==> config.mk <==
export PLATFORM = asap7
export DESIGN_NAME = sound_sequencer_flat
export DESIGN_NICKNAME = d
export VERILOG_FILES = /design/src/rtl/sound_sequencer_if.sv /design/src/rtl/sound_sequencer.sv /design/src/flat_wrapper.sv
export SDC_FILE = /design/constraint.sdc
export NUM_CORES = 1
export LEC_CHECK = 0
export ABC_AREA = 1
export BUFFER_PORTS_ARGS = -buffer_cell BUFx2_ASAP7_75t_R
export CORE_MARGIN = 1
export CORE_UTILIZATION = 30
export CORNER = TC
export DETAILED_ROUTE_END_ITERATION = 7
export PLACE_DENSITY = 0.54
export SETUP_SLACK_MARGIN = 40.0
export SLEW_MARGIN = 10
export SYNTH_ARGS = -nofsm -noshare
export SYNTH_HDL_FRONTEND = slang
export SYNTH_SLANG_ARGS = --single-unit
==> constraint.sdc <==
# times in ps, capacitances in fF
create_clock -name clk -period 420 [get_ports clk]
set_input_delay 63 -clock clk [delete_from_list [all_inputs] [get_ports clk]]
set_output_delay 63 -clock clk [all_outputs]
set_load 5 [all_outputs]
==> src/rtl/sound_sequencer_if.sv <==
// Request/status bundle between the game controller and the jingle sequencer.
// The controller side uses the master modport; the sequencer uses the slave modport.
interface sound_sequencer_if #(
    parameter int FREQ_W = 10
);
    logic              win_pulse;
    logic              lose_pulse;
    logic              mute;
    logic [FREQ_W-1:0] sound_freq;
    logic              enable_sound;
    logic              busy;
    logic              done;

    modport master (
        output win_pulse,
        output lose_pulse,
        output mute,
        input  sound_freq,
        input  enable_sound,
        input  busy,
        input  done
    );

    modport slave (
        input  win_pulse,
        input  lose_pulse,
        input  mute,
        output sound_freq,
        output enable_sound,
        output busy,
        output done
    );
endinterface

==> src/rtl/sound_sequencer.sv <==
// Win/lose jingle player: steps a fixed note table with note and gap timing.
// Define SOUND_PREEMPT_EN to let a new request abort a running jingle.
module sound_sequencer #(
    parameter int NOTE_TICKS = 12_500_000,
    parameter int GAP_TICKS  = 2_500_000,
    parameter int FREQ_W     = 10
) (
    input  logic                clk,
    input  logic                reset,
    sound_sequencer_if.slave    bus
);
    localparam logic [1:0] S_IDLE = 2'd0;
    localparam logic [1:0] S_NOTE = 2'd1;
    localparam logic [1:0] S_GAP  = 2'd2;

    localparam int MAX_TICKS = (NOTE_TICKS > GAP_TICKS) ? NOTE_TICKS : GAP_TICKS;
    localparam int CNT_W     = $clog2(MAX_TICKS + 1);
    localparam logic [CNT_W-1:0] NOTE_LAST = CNT_W'(NOTE_TICKS - 1);
    localparam logic [CNT_W-1:0] GAP_LAST  = CNT_W'((GAP_TICKS > 0) ? GAP_TICKS - 1 : 0);

    logic [1:0]        state_q, state_d;
    logic [1:0]        idx_q, idx_d;
    logic              jingle_q, jingle_d;
    logic [CNT_W-1:0]  tick_q, tick_d;
    logic [FREQ_W-1:0] sound_freq_q, sound_freq_d;
    logic              enable_q, enable_d;
    logic              busy_q, busy_d;
    logic              done_q, done_d;
    logic              req_s;
    logic              completing_s;
    logic              start_s;
    logic [1:0]        last_idx_s;

    // jingle_q: 1 selects the lose table, 0 the win table
    function automatic logic [FREQ_W-1:0] note_code(input logic lose, input logic [1:0] idx);
        logic [9:0] code;
        code = 10'd0;
        if (lose) begin
            case (idx)
                2'd0:    code = 10'd392;
                2'd1:    code = 10'd330;
                2'd2:    code = 10'd262;
                default: code = 10'd0;
            endcase
        end else begin
            case (idx)
                2'd0:    code = 10'd262;
                2'd1:    code = 10'd330;
                2'd2:    code = 10'd392;
                2'd3:    code = 10'd523;
                default: code = 10'd0;
            endcase
        end
        return FREQ_W'(code);
    endfunction

    // Request decode and acceptance; a request on the completing edge is always taken
    always_comb begin
        req_s        = bus.win_pulse | bus.lose_pulse;
        last_idx_s   = jingle_q ? 2'd2 : 2'd3;
        completing_s = (state_q == S_NOTE) && (tick_q == NOTE_LAST) && (idx_q == last_idx_s);
`ifdef SOUND_PREEMPT_EN
        start_s      = req_s;
`else
        start_s      = req_s && ((state_q == S_IDLE) || completing_s);
`endif
    end

    // Next-state, counters and registered-output values
    always_comb begin
        state_d  = state_q;
        idx_d    = idx_q;
        jingle_d = jingle_q;
        tick_d   = tick_q;
        done_d   = completing_s;
        if (start_s) begin
            state_d  = S_NOTE;
            idx_d    = 2'd0;
            jingle_d = bus.lose_pulse;
            tick_d   = {CNT_W{1'b0}};
        end else begin
            case (state_q)
                S_IDLE: begin
                    tick_d = {CNT_W{1'b0}};
                end
                S_NOTE: begin
                    if (tick_q == NOTE_LAST) begin
                        tick_d = {CNT_W{1'b0}};
                        if (completing_s) begin
                            state_d = S_IDLE;
                            idx_d   = 2'd0;
                        end else if (GAP_TICKS == 0) begin
                            idx_d = idx_q + 2'd1;
                        end else begin
                            state_d = S_GAP;
                        end
                    end else begin
                        tick_d = tick_q + CNT_W'(1);
                    end
                end
                S_GAP: begin
                    if (tick_q == GAP_LAST) begin
                        state_d = S_NOTE;
                        idx_d   = idx_q + 2'd1;
                        tick_d  = {CNT_W{1'b0}};
                    end else begin
                        tick_d = tick_q + CNT_W'(1);
                    end
                end
                default: begin
                    state_d = S_IDLE;
                    idx_d   = 2'd0;
                    tick_d  = {CNT_W{1'b0}};
                end
            endcase
        end
        // GAP keeps the index of the note just played, so the code holds there
        sound_freq_d = (state_d == S_IDLE) ? {FREQ_W{1'b0}} : note_code(jingle_d, idx_d);
        enable_d     = (state_d == S_NOTE) && !bus.mute;
        busy_d       = (state_d != S_IDLE);
    end

    // State and output registers with synchronous reset
    always_ff @(posedge clk) begin
        if (reset) begin
            state_q      <= S_IDLE;
            idx_q        <= 2'd0;
            jingle_q     <= 1'b0;
            tick_q       <= {CNT_W{1'b0}};
            sound_freq_q <= {FREQ_W{1'b0}};
            enable_q     <= 1'b0;
            busy_q       <= 1'b0;
            done_q       <= 1'b0;
        end else begin
            state_q      <= state_d;
            idx_q        <= idx_d;
            jingle_q     <= jingle_d;
            tick_q       <= tick_d;
            sound_freq_q <= sound_freq_d;
            enable_q     <= enable_d;
            busy_q       <= busy_d;
            done_q       <= done_d;
        end
    end

    assign bus.sound_freq   = sound_freq_q;
    assign bus.enable_sound = enable_q;
    assign bus.busy         = busy_q;
    assign bus.done         = done_q;
endmodule

==> src/flat_wrapper.sv <==
// flat-port wrapper written by rule: the top's interface ports become plain ports
module sound_sequencer_flat 
#(
    parameter int NOTE_TICKS = 12_500_000,
    parameter int GAP_TICKS  = 2_500_000,
    parameter int FREQ_W     = 10
)
  (clk, reset, bus_win_pulse, bus_lose_pulse, bus_mute, bus_sound_freq, bus_enable_sound, bus_busy, bus_done);
  sound_sequencer_if #(.FREQ_W(FREQ_W)) bus_i ();
  input  logic clk;
  input  logic reset;
  input wire logic [$bits(bus_i.win_pulse)-1:0] bus_win_pulse;
  input wire logic [$bits(bus_i.lose_pulse)-1:0] bus_lose_pulse;
  input wire logic [$bits(bus_i.mute)-1:0] bus_mute;
  output wire logic [$bits(bus_i.sound_freq)-1:0] bus_sound_freq;
  output wire logic [$bits(bus_i.enable_sound)-1:0] bus_enable_sound;
  output wire logic [$bits(bus_i.busy)-1:0] bus_busy;
  output wire logic [$bits(bus_i.done)-1:0] bus_done;
  assign bus_i.win_pulse = bus_win_pulse;
  assign bus_i.lose_pulse = bus_lose_pulse;
  assign bus_i.mute = bus_mute;
  assign bus_sound_freq = bus_i.sound_freq;
  assign bus_enable_sound = bus_i.enable_sound;
  assign bus_busy = bus_i.busy;
  assign bus_done = bus_i.done;
  sound_sequencer #(.NOTE_TICKS(NOTE_TICKS), .GAP_TICKS(GAP_TICKS), .FREQ_W(FREQ_W)) u_core (.clk(clk), .reset(reset), .bus(bus_i));
endmodule
==> results of run 1 <==
[registers in the layout, indices dropped and copies added (netlist names)]
register and flops:
u_core.idx_q 2, u_core.bus.sound_freq 7, u_core.tick_q 24, u_core.state_q 2
u_core.bus.busy 1, u_core.jingle_q 1, u_core.bus.done 1, u_core.bus.enable_sound 1
[repair_timing]
item,in CTS,in global routing
setup endpoints to repair,0,5
setup buffers,0,1
gates resized for setup,0,1
[cells in the final DEF, fill, tap and decap left out, drive strengths merged]
master / netlist / layout
AO22: 1 / 1
AND2: 16 / 16
XOR2: 5 / 5
OR3: 1 / 1
OAI21: 13 / 13
NAND2: 47 / 47
OA211: 1 / 1
NOR3: 7 / 7
OA21: 4 / 4
OR5: 1 / 1
INV: 61 / 61
AO21: 5 / 5
NAND3: 6 / 6
TIELO: 1 / 2
AND5: 1 / 1
DFFHQN: 39 / 39
NOR2: 52 / 52
AOI21: 17 / 17
BUF: 10 / 25
AND3: 22 / 22
[cells by family (layout without fill, tap and decap cells)]
| family | count (synthesis) | after routing | synth area share (%) |
|---|---|---|---|
| simple gates | 153 | 153 | 42.25 |
| buf+inv | 71 | 86 | 10.99 |
| compound gates | 41 | 41 | 12.77 |
| flops | 39 | 39 | 31.63 |
| xor+xnor | 5 | 5 | 2.230 |
| other cells | 1 | 2 | 0.1217 |
[power groups by stage]
stage	combinational [mW]	clock (mW)	sequential (mW)
after floorplan	0.0212	0	0.118
after global placement	0.0246	0	0.118
after detailed placement	0.0246	0	0.118
final	0.0252	0.0707	0.114
after CTS	0.0247	0.0725	0.114
after global routing	0.0266	0.0759	0.114
[metrics by stage]
step                hold slack [ps]  total power [mW]
global route                  25.92            0.2164
detailed placement            66.00            0.1430
global placement              65.63            0.1429
floorplan                     62.16            0.1394
CTS                           26.00            0.2109
finish                        27.36            0.2097
[routing by layer]
layer	track usage, %	wire length (microns)
M2	10.73	254
M7	0	0
M6	0	0
M3	8.161	258
M4	1.412	34
M5	1.211	9
[synth_stat cells]
| cell | count |
|---|---|
| OR5x1 | 1 |
| AOI21x1 | 17 |
| NOR3x1 | 6 |
| OR3x1 | 1 |
| INVx1 | 55 |
| NAND3x1 | 5 |
| INVx4 | 4 |
| AND5x1 | 1 |
| NOR2x2 | 4 |
| NAND2x2 | 5 |
| BUFx2 | 4 |
| AND3x1 | 21 |
| AO21x1 | 5 |
| XOR2x2 | 5 |
| NAND3x2 | 1 |
| OAI21x1 | 13 |
| AO22x1 | 1 |
| DFFHQNx1 | 39 |
| OA21x2 | 4 |
| BUFx8 | 1 |
| TIELOx1 | 1 |
| NOR3x2 | 1 |
| OA211x2 | 1 |
| NOR2x1 | 48 |
| NAND2x1 | 42 |
| INVx2 | 2 |
| AND3x2 | 1 |
| BUFx3 | 2 |
| AND2x2 | 16 |
| BUFx6f | 3 |
[worst register-to-register path, stage by stage, from the launching register on]
cell	delay, ps
DFFHQNx1	81
INVx1	37
NOR2x1	15
AND2x2	24
AND2x2	20
NAND3x1	15
AO21x1	41
AND2x2	38
BUFx3	33
AND2x2	26
AND2x2	18
[how the worst min path moves through the flow]
stage | slack [ps] | endpoint
2_1_floorplan | 62 | u_core.tick_q[16]
3_3_place_gp | 66 | u_core.tick_q[16]
3_5_place_dp | 66 | u_core.tick_q[16]
4_1_cts | 26 | u_core.bus.done
5_1_grt | 26 | u_core.bus.done
6_report | 27 | u_core.bus.done
[cell type report]
cell class / instances / share of cell area (%)
well taps: 80 / 5.904
tie cells: 2 / 0.2214
flip-flops and latches: 39 / 28.82
inverters: 61 / 7.269
clock buffers: 7 / 2.103
multi-input cells: 199 / 52.10
repair buffers: 18 / 3.579
==> results.md, run 1 <==
- Portion of synthesized cell area occupied by the leading cell type: a little under a third
- Worst min-delay path startpoint: reset
- Total CTS buffers: 5
- Number of nets in the finished design: around 330
- WS Path Type: reg2reg
- Critical Path, Cell by Cell: INVx1 -> NOR2x1 -> AND2x2 -> AND2x2 -> NAND3x1 -> AO21x1 -> AND2x2 -> BUFx3 -> AND2x2 -> AND2x2
- H-tree depth: 2
- GRT Resource Usage Total: roughly 4.4%
- Area leader, netlist: DFFHQNx1
- Largest delay contributor family on the critical path: simple AND/OR/NAND/NOR gates
- Vias per inst: between 5 and 6
- CTS sink count: 39
- Number of DRC violations after detailed routing: 0
- Cell count after synthesis: 310
- Sequential cell area: roughly 11 sq um
- Share of layout cells above drive strength 1: 21.47%
- Port Buffers: 15
- Net switching fraction of the power: 25.43%
- Data arrival time of the worst path: around 400 ps
- Global-route wire length before repair: 947 microns
- Worst setup slack after placement: between 40 and 50 ps
- Average size of a mapped cell: between 0.1 and 0.15 sq um
- Flop pwr share: 54.2%
- Via count of the first global-routing pass: between 2,000 and 2,500
- Diode count: 0
- Final setup violation count: 0
- Period utilisation layout: between 80 and 90%
- Area of the multi-input gates: between 20 and 25 sq um
- Number of storage elements in the synthesis netlist: 39
- Die Span Y: about 13 microns
- Number of different library cells in the post-synthesis netlist: 30
- Drt first pass iters: 3
- Slew headroom: between 60% and 70%
- Worst Setup EP: u_core.tick_q[22]
- Top area cells in the synthesized netlist: DFFHQNx1 32%, NOR2x1 12%, NAND2x1 10%
- Area of the mapped netlist: between 30 and 40 sq um
- Post-layout minimum cycle time: 358.0 ps
- Number of DRC violations after detailed-routing iteration 0: 54
- Synth warnings: 1
- Area growth syn-to-layout: 9.895%
- Slowest stage cell on the critical path: DFFHQNx1
- Placer's final routability congestion estimate: between 0.5 and 0.6
- Starting Density: between 30% and 40%
- Cell count of the worst hold path: 2
- Die X-Extent: 12.95 microns
- RSZ-0062 raised after global routing: no
- Cell Count Post-Placement: 398
- Seq/Total Area, Yosys: between 30% and 40%
- Hold Buf Count CTS: 0
- P_int: 0.1563 mW
- Half-perimeter wire length of the detailed placement result: 467.7 microns
- Data required, critical path: 465 ps
- Std cell rows: 40
- Static Leak: roughly 32 nW
- Worst IR Drop VDD: about 2.0 mV
- Remaining global-route overflow: 0
- Startpoint Class: flop
- Total of max-cap violations: 0
- Worst Reg-to-Reg Cells: 10
- Total Wirelength: around 560 microns
- Clock latency on the worst-skew pair: ~56 ps
- Crit path setup slack, layout: 61.96 ps
- IO Count: 18
- Combined buffer and inverter count along the critical path: 2
- Maximum number of pins on one net before global-route repair: 13
- Measured slew at the worst slew-check pin: 103.3 ps
- Final-report hold violation count: 0
- Critical Path Sink Type: flop
- Count of fill cells added during filler insertion: between 500 and 600
- Post-detailed-placement cell area: about 39 sq um
- Share of the core filled with cells: 33.54%
- Setup slack, reg-to-reg: between 60 and 70 ps
- Sw power: roughly 0.053 mW
- Critical-path maximum fanout: 12
- Worst hold-check path type: in2reg
- Clock transition time at the flip-flop clock pins of the worst setup and hold paths: about 22 ps
- Portion of total power attributed to combinational logic: a little under an eighth
- Die footprint: between 150 and 200 sq um
- Run status: completed
- Power density normalized to cell area: 5306 nW/um^2
- Fin Clk Skew: 3.600 ps
- Final-report max-slew violation count: 0
- Vias: about 2,200
- Post-route setup TNS: 0 ps
- CTS max path bufs: 2
- Max stage delay on crit path: ~81 ps
- Finished Cell Area: 39.51 sq um
- Start point of the critical path: u_core.tick_q[6]
- CTS tree: built
- Maximum achievable frequency: around 2800 MHz
- Finished Layout Cells: approximately 400
- Remaining antenna violation count: 0
- Routed length per placed instance: 1.369 microns
- Clock power frac: roughly a third
- Worst path most repeated cell: AND2x2
- CTS Root Buffer Type: BUFx4
- Total stage count of the critical path: 10
- Worst r2r dst: u_core.tick_q[22]
- Reg2reg start: u_core.tick_q[6]
- Core area: between 100 and 150 sq um
(Power assumes the default switching activity.)
==> run 2, diff against run 1 <==
--- a/config.mk
+++ b/config.mk
@@ -7,6 +7,8 @@
 export LEC_CHECK = 0
 export ABC_AREA = 1
 export BUFFER_PORTS_ARGS = -buffer_cell BUFx2_ASAP7_75t_R
+export CAP_MARGIN = 40
+export CORE_ASPECT_RATIO = 0.6
 export CORE_MARGIN = 1
 export CORE_UTILIZATION = 30
 export CORNER = TC
==> constraint.sdc (replaced) <==
# times in ps, capacitances in fF
create_clock -name clk -period 420 [get_ports clk]
set_input_delay 42 -clock clk [delete_from_list [all_inputs] [get_ports clk]]
set_output_delay 42 -clock clk [all_outputs]
set_load 5 [all_outputs]
==> run 2 against run 1 <==
- critical path depth grew 1
- clock skew increased by 0.59 ps
- hold slack got worse by 22 ps
- combinational power is 2% higher
- core utilization fell by 0.22 points
- flip-flop and latch count unchanged
- routed wire length up 12%
- critical path type unchanged
- largest cell class unchanged
==> results.md, run 2 (synthesis gave the netlist of run 1 again) <==
- GRT Resource Usage Total: 4.696% (+0.31 points)
- Cell Count Post-Placement: 380 (-4.5%)
- Half-perimeter wire length of the detailed placement result: 502.2 microns (+7.4%)
- Remaining global-route overflow: 0 (unchanged)
- RSZ-0062 raised after global routing: no
- Worst Reg-to-Reg Cells: 11 (+1)
- Diode count: 0 (unchanged)
- Hold Buf Count CTS: 0 (unchanged)
- Post-layout minimum cycle time: 363.2 ps (+5.159 ps)
- Count of fill cells added during filler insertion: 550 (-3.2%)
- Static Leak: 32.59 nW (+0.44%)
- Number of DRC violations after detailed routing: 0 (unchanged)
- Setup slack, reg-to-reg: 57 ps (-5 ps)
- Die X-Extent: 16.13 microns (+25%)
- Die footprint: 169.1 sq um (+0.86%)
- Worst r2r dst: u_core.tick_q[22]
- CTS max path bufs: 2 (unchanged)
- Starting Density: 30.48% (-0.042 points)
- Worst IR Drop VDD: 1.644 mV (-17%)
- Post-route setup TNS: 0 ps (unchanged)
- Placer's final routability congestion estimate: 0.5380 (-1.9%)
- Maximum achievable frequency: 2753 MHz (-1.4%)
- Final-report hold violation count: 0 (unchanged)
- Total CTS buffers: 5 (unchanged)
- Area of the multi-input gates: 20.59 sq um (unchanged)
- Remaining antenna violation count: 0 (unchanged)
- Final setup violation count: 0 (unchanged)
- Total of max-cap violations: 0 (unchanged)
- Register containing the most flip-flops in the final layout: u_core.tick_q
- Drt first pass iters: 3 (unchanged)
- Startpoint Class: flop
- Critical Path Sink Type: flop
- Measured slew at the worst slew-check pin: 106.0 ps (+2.699 ps)
- WS Path Type: reg2reg
- Std cell rows: 31 (-23%)
- Maximum number of pins on one net before global-route repair: 14 (+1)
- Total Wirelength: 622 microns (+12%)
- Final-report max-slew violation count: 0 (unchanged)
- Share of the core filled with cells: 33.32% (-0.22 points)
- Number of DRC violations after detailed-routing iteration 0: 36 (-33%)
- Number of flip-flops in the largest register: 24 (unchanged)
- Post-detailed-placement cell area: 38.00 sq um (-1.4%)
- Share of layout cells above drive strength 1: 21.71% (+0.24 points)
- Power density normalized to cell area: 5547 nW/um^2 (+4.5%)
- Critical-path maximum fanout: 10 (-2)
- Reg2reg start: u_core.tick_q[0]
- Most frequent cells in the layout: 55 x INVx1, 48 x NOR2x1, 42 x NAND2x1
- Die Span Y: 10.48 microns (-19%)
- Worst Setup EP: u_core.tick_q[22]
- CTS tree: built
- Fin Clk Skew: 4.187 ps (+0.5866 ps)
- Run status: completed
- Sequential cell area: 11.39 sq um (unchanged)
- Finished Layout Cells: 389 (-4.2%)
- Slew headroom: 66.87% (-0.84 points)
- Area growth syn-to-layout: 9.328%
- CTS sink count: 39 (unchanged)
- Clock transition time at the flip-flop clock pins of the worst setup and hold paths: 26 ps (+3 ps)
- Port Buffers: 15 (unchanged)
- Finished Cell Area: 39.31 sq um (-0.52%)
- Worst setup slack after placement: 47.39 ps (-2.070 ps)
- Core area: 118.0 sq um (+0.14%)
- Via count of the first global-routing pass: 2,089 (+0.048%)
- IO Count: 18 (unchanged)
- Most common cell after layout, fill and taps aside: INVx1
- Global-route wire length before repair: 1007 microns (+6.3%)
- Number of nets in the finished design: 331 (unchanged)
- CTS Root Buffer Type: BUFx4
- Vias: 2,294 (+5.1%)
- Routed length per placed instance: 1.599 microns (+17%)
- Data arrival time of the worst path: 411 ps (+7 ps)
- Crit path setup slack, layout: 56.80 ps (-5.159 ps)
- Worst hold-check path type: in2reg
- Clock latency on the worst-skew pair: 58 ps (+2 ps)
- Period utilisation layout: 86.48% (+1.2 points)
- Data required, critical path: 468 ps (+2 ps)
- H-tree depth: 2 (unchanged)
- Vias per inst: 5.897 (+9.7%)
- Start point of the critical path: u_core.tick_q[0]
==> run 2: worst min path at each step <==
| stage | from | slack [ps] | cells after the start | end |
|---|---|---|---|---|
| after global routing | bus_mute | 4 | 3 | u_core.bus.enable_sound |
| after global placement | u_core.tick_q[16] | 65 | 1 | u_core.tick_q[16] |
| after detailed placement | u_core.tick_q[16] | 65 | 1 | u_core.tick_q[16] |
| after CTS | reset | 4 | 2 | u_core.bus.done |
| final | reset | 6 | 2 | u_core.bus.done |
| after floorplan | bus_mute | 53 | 2 | u_core.bus.enable_sound |
==> run 2: power by group <==
group	internal [mW]	total, mW	leakage (nW)	switching [mW]
clock	0.0376	0.0788	1.18	0.0411
sequential	0.112	0.114	8.66	0.00143
combinational	0.00810	0.0256	22.7	0.0175
total	0.158	0.218	32.6	0.0600
==> run 2: worst max-delay path: stages, from the launching register on <==
cell and delay [ps]:
DFFHQNx1 78, NOR2x2 23, NAND2x2 24, INVx4 14
NAND2x1 16, NOR3x1 21, NOR2x1 19, AO21x1 36
AND2x2 44, BUFx3 34, AND2x2 22, AND2x2 18
==> run 2: routing by layer <==
metal | wire length, microns | GRT usage [%] | up-vias
M4 | 28 | 1.292 | 23
M3 | 222 | 6.227 | 73
M2 | 352 | 14.16 | 1227
M1 | - | - | 971
M6 | 0 | 0 | 0
M5 | 18 | 1.556 | 0
M7 | 0 | 0 | -
==> run 2: final cells by class <==
cell class                      count  share of cell area (%)
Inverter                           61                   7.307
Sequential cell                    39                   28.97
Clock buffer                        7                   2.114
Timing Repair Buffer               18                   3.598
Multi-Input combinational cell    199                   52.37
Clock inverter                      1                  0.8160
Tie cell                            2                  0.2226
Tap cell                           62                   4.599
==> run 2: repair_timing <==
item	CTS	global route
endpoints found under the setup margin	0	5
setup buffers	0	1
resized for setup	0	1
==> run 2: through the flow <==
stage,hold WS (ps),power [mW]
floorplan,53.31,0.1394
global placement,65.10,0.1430
detailed placement,65.33,0.1432
CTS,4.426,0.2181
global route,4.289,0.2243
finish,5.527,0.2180
==> run 3, diff against run 2 <==
--- a/config.mk
+++ b/config.mk
@@ -10,10 +10,10 @@
 export CAP_MARGIN = 40
 export CORE_ASPECT_RATIO = 0.6
 export CORE_MARGIN = 1
-export CORE_UTILIZATION = 30
+export CORE_UTILIZATION = 61
 export CORNER = TC
 export DETAILED_ROUTE_END_ITERATION = 7
-export PLACE_DENSITY = 0.54
+export PLACE_DENSITY = 0.89
 export SETUP_SLACK_MARGIN = 40.0
 export SLEW_MARGIN = 10
 export SYNTH_ARGS = -nofsm -noshare
==> run 3 against run 2 <==
- global-route usage is 3.4 points higher
- fmax shrank 1.1%
- core utilization up 36 points
- clock-buffer cell count shrank 1
- flip-flop and latch count unchanged
- clock skew increased by 2.1 ps
- non-clock buffer count rose by 4
- first-iteration DRC count grew 110%
- highest routed layer unchanged
- critical path depth did not move
- largest cell class unchanged
- combinational power about the same
==> results.md, run 3 (synthesis gave the netlist of run 1 again) <==
- Data required, critical path: 478 ps (+11 ps)
- Final-report max-slew violation count: 0 (unchanged)
- Area of the multi-input gates: 20.65 sq um (+0.28%)
- Setup slack, reg-to-reg: 53 ps (-4 ps)
- Number of DRC violations after detailed-routing iteration 0: 77 (+110%)
- Critical Path, Cell by Cell: INVx1 -> NAND2x2 -> NOR2x2 -> NAND2x2 -> NOR3x2 -> NAND3x2 -> AOI21x1 -> OAI21x1 -> INVx4 -> NAND2x1 -> AOI21x1
- Die footprint: 94.66 sq um (-44%)
- Worst setup slack after placement: 55.80 ps (+8.405 ps)
- Data arrival time of the worst path: 426 ps (+15 ps)
- Number of nets in the finished design: 335 (+1.2%)
- Net switching fraction of the power: 29.90% (+2.4 points)
- Maximum achievable frequency: 2723 MHz (-1.1%)
- Post-route setup TNS: 0 ps (unchanged)
- Port Buffers: 15 (unchanged)
- Worst Reg-to-Reg Cells: 11 (unchanged)
- Vias per inst: 6.279 (+6.5%)
- Combined buffer and inverter count along the critical path: 2 (unchanged)
- H-tree depth: 2 (unchanged)
- Area growth syn-to-layout: 7.260%
- Sequential cell area: 11.39 sq um (unchanged)
- Startpoint Class: flop
- Total power consumption of the routed design: 0.1982 mW (-9.1%)
- GRT Resource Usage Total: 8.072% (+3.4 points)
- Die Span Y: 7.947 microns (-24%)
- Finished Layout Cells: 373 (-4.1%)
- Worst IR Drop VDD: 1.972 mV (+20%)
- Run status: completed
- Maximum number of pins on one net before global-route repair: 14 (unchanged)
- Register containing the most flip-flops in the final layout: u_core.tick_q
- Flop pwr share: 57.2% (+5.1 points)
- CTS sink count: 39 (unchanged)
- Hold Slack: 16.63 ps (+11.10 ps)
- Clock latency on the worst-skew pair: 57 ps (about the same)
- Critical Path Sink Type: flop
- Number of flip-flops in the largest register: 24 (unchanged)
- Slowest stage cell on the critical path: DFFHQNx1
- Die X-Extent: 11.91 microns (-26%)
- P_int: 0.1389 mW (-12%)
- Max stage delay on crit path: 75 ps (-3 ps)
- IO Count: 18 (unchanged)
- Total stage count of the critical path: 11 (unchanged)
- Static Leak: 32.77 nW (+0.55%)
- Number of DRC violations after detailed routing: 0 (unchanged)
- Sw power: 0.05925 mW (-1.3%)
- Worst Setup EP: u_core.bus.sound_freq[7]
- Most frequent cells in the layout: 55 x INVx1, 48 x NOR2x1, 42 x NAND2x1
- Reg2reg start: u_core.tick_q[10]
- Placer's final routability congestion estimate: 0.5507 (+2.4%)
- Share of layout cells above drive strength 1: 22.66% (+0.95 points)
- WS Path Type: reg2reg
- CTS Root Buffer Type: BUFx2
- Total CTS buffers: 5 (unchanged)
- Vias: 2,342 (+2.1%)
- Finished Cell Area: 38.56 sq um (-1.9%)
- Start point of the critical path: u_core.tick_q[10]
- Count of fill cells added during filler insertion: 270 (-51%)
- Measured slew at the worst slew-check pin: 103.4 ps (-2.659 ps)
- CTS tree: built
- Clock power frac: 30.0% (-6.1 points)
- Total of max-cap violations: 0 (unchanged)
- Half-perimeter wire length of the detailed placement result: 471.8 microns (-6.1%)
- Post-layout minimum cycle time: 367.2 ps (+3.977 ps)
- CTS max path bufs: 2 (unchanged)
- Fin Clk Skew: 6.283 ps (+2.096 ps)
- Remaining global-route overflow: 0 (unchanged)
- Crit path setup slack, layout: 52.82 ps (-3.977 ps)
- Std cell rows: 21 (-32%)
- Via count of the first global-routing pass: 2,183 (+4.5%)
- Starting Density: 64.17% (+34 points)
- Cell Count Post-Placement: 360 (-5.3%)
- Post-detailed-placement cell area: 37.41 sq um (-1.5%)
- Worst hold-check path type: in2reg
- Remaining antenna violation count: 0 (unchanged)
- Global-route wire length before repair: 958 microns (-4.9%)
- Diode count: 0 (unchanged)
- RSZ-0062 raised after global routing: no
- Final-report hold violation count: 0 (unchanged)
- Total Wirelength: 577 microns (-7.2%)
- Most common cell after layout, fill and taps aside: INVx1
- Power density normalized to cell area: 5139 nW/um^2 (-7.4%)
- Share of the core filled with cells: 68.83% (+36 points)
- Portion of total power attributed to combinational logic: 12.8% (+1.1 points)
- Period utilisation layout: 87.42% (+0.95 points)
- Largest delay contributor family on the critical path: simple AND/OR/NAND/NOR gates
- Core area: 56.03 sq um (-53%)
- Drt first pass iters: 2 (-1)
- Slew headroom: 67.70% (+0.83 points)
- Routed length per placed instance: 1.547 microns (-3.3%)
- Clock transition time at the flip-flop clock pins of the worst setup and hold paths: 39 ps (+14 ps)
- Worst min-delay path startpoint: reset
- Worst r2r dst: u_core.bus.sound_freq[7]
- Critical-path maximum fanout: 9 (-1)
- Final setup violation count: 0 (unchanged)
[run 3: changes by cell type in the layout (fill, tap and decap cells not counted), sizes merged]
cell / change
BUF: +3
INV: +2
CKINVDC: -1
[run 3: layout make-up]
cell class	instances	area share, %
timing repair buffer	22	4.348
inverter	61	7.448
clock buffer	6	1.248
sequential	39	29.53
multi-input combinational	199	53.54
tie	2	0.2268
tap	42	3.176
clock inverter	2	0.4915
[run 3: what timing repair did]
action,4_1_cts,5_1_grt
setup endpoints to repair,0,5
gates resized for setup,0,2
hold buffers,0,2
setup buffers,0,3
endpoints found under the hold margin,0,2
[run 3: worst reg2reg max path, stage by stage, from the launching register on]
cell      delay (ps)
DFFHQNx1          75
INVx1             33
NAND2x2           25
NOR2x2            19
NAND2x2           15
NOR3x2            23
NAND3x2           22
AOI21x1           43
OAI21x1           60
INVx4             23
NAND2x1           20
AOI21x1           13
[run 3: power by group through the flow]
| stage | logic, mW | registers (mW) | clock network (mW) |
|---|---|---|---|
| after CTS | 0.0248 | 0.113 | 0.0595 |
| after detailed placement | 0.0247 | 0.118 | 0 |
| final | 0.0253 | 0.113 | 0.0594 |
| after global placement | 0.0244 | 0.118 | 0 |
| after global routing | 0.0264 | 0.114 | 0.0629 |
| after floorplan | 0.0212 | 0.118 | 0 |
[run 3: worst min path at each step]
| stage | cells past startpoint | to | slack (ps) |
|---|---|---|---|
| after floorplan | 2 | u_core.bus.enable_sound | 53 |
| after global placement | 1 | u_core.tick_q[16] | 65 |
| after detailed placement | 1 | u_core.tick_q[16] | 65 |
| after CTS | 2 | u_core.state_q[1] | 1 |
| after global routing | 3 | u_core.state_q[1] | 16 |
| final | 3 | u_core.bus.done | 17 |
[run 3: metal layers]
layer / GRT usage [%] / up-vias / wire [microns]
M7: 0 / - / 0
M6: 0 / 0 / 0
M5: 2.838 / 0 / 16
M4: 2.412 / 19 / 67
M3: 13.51 / 127 / 239
M2: 20.96 / 1218 / 253
M1: - / 978 / -
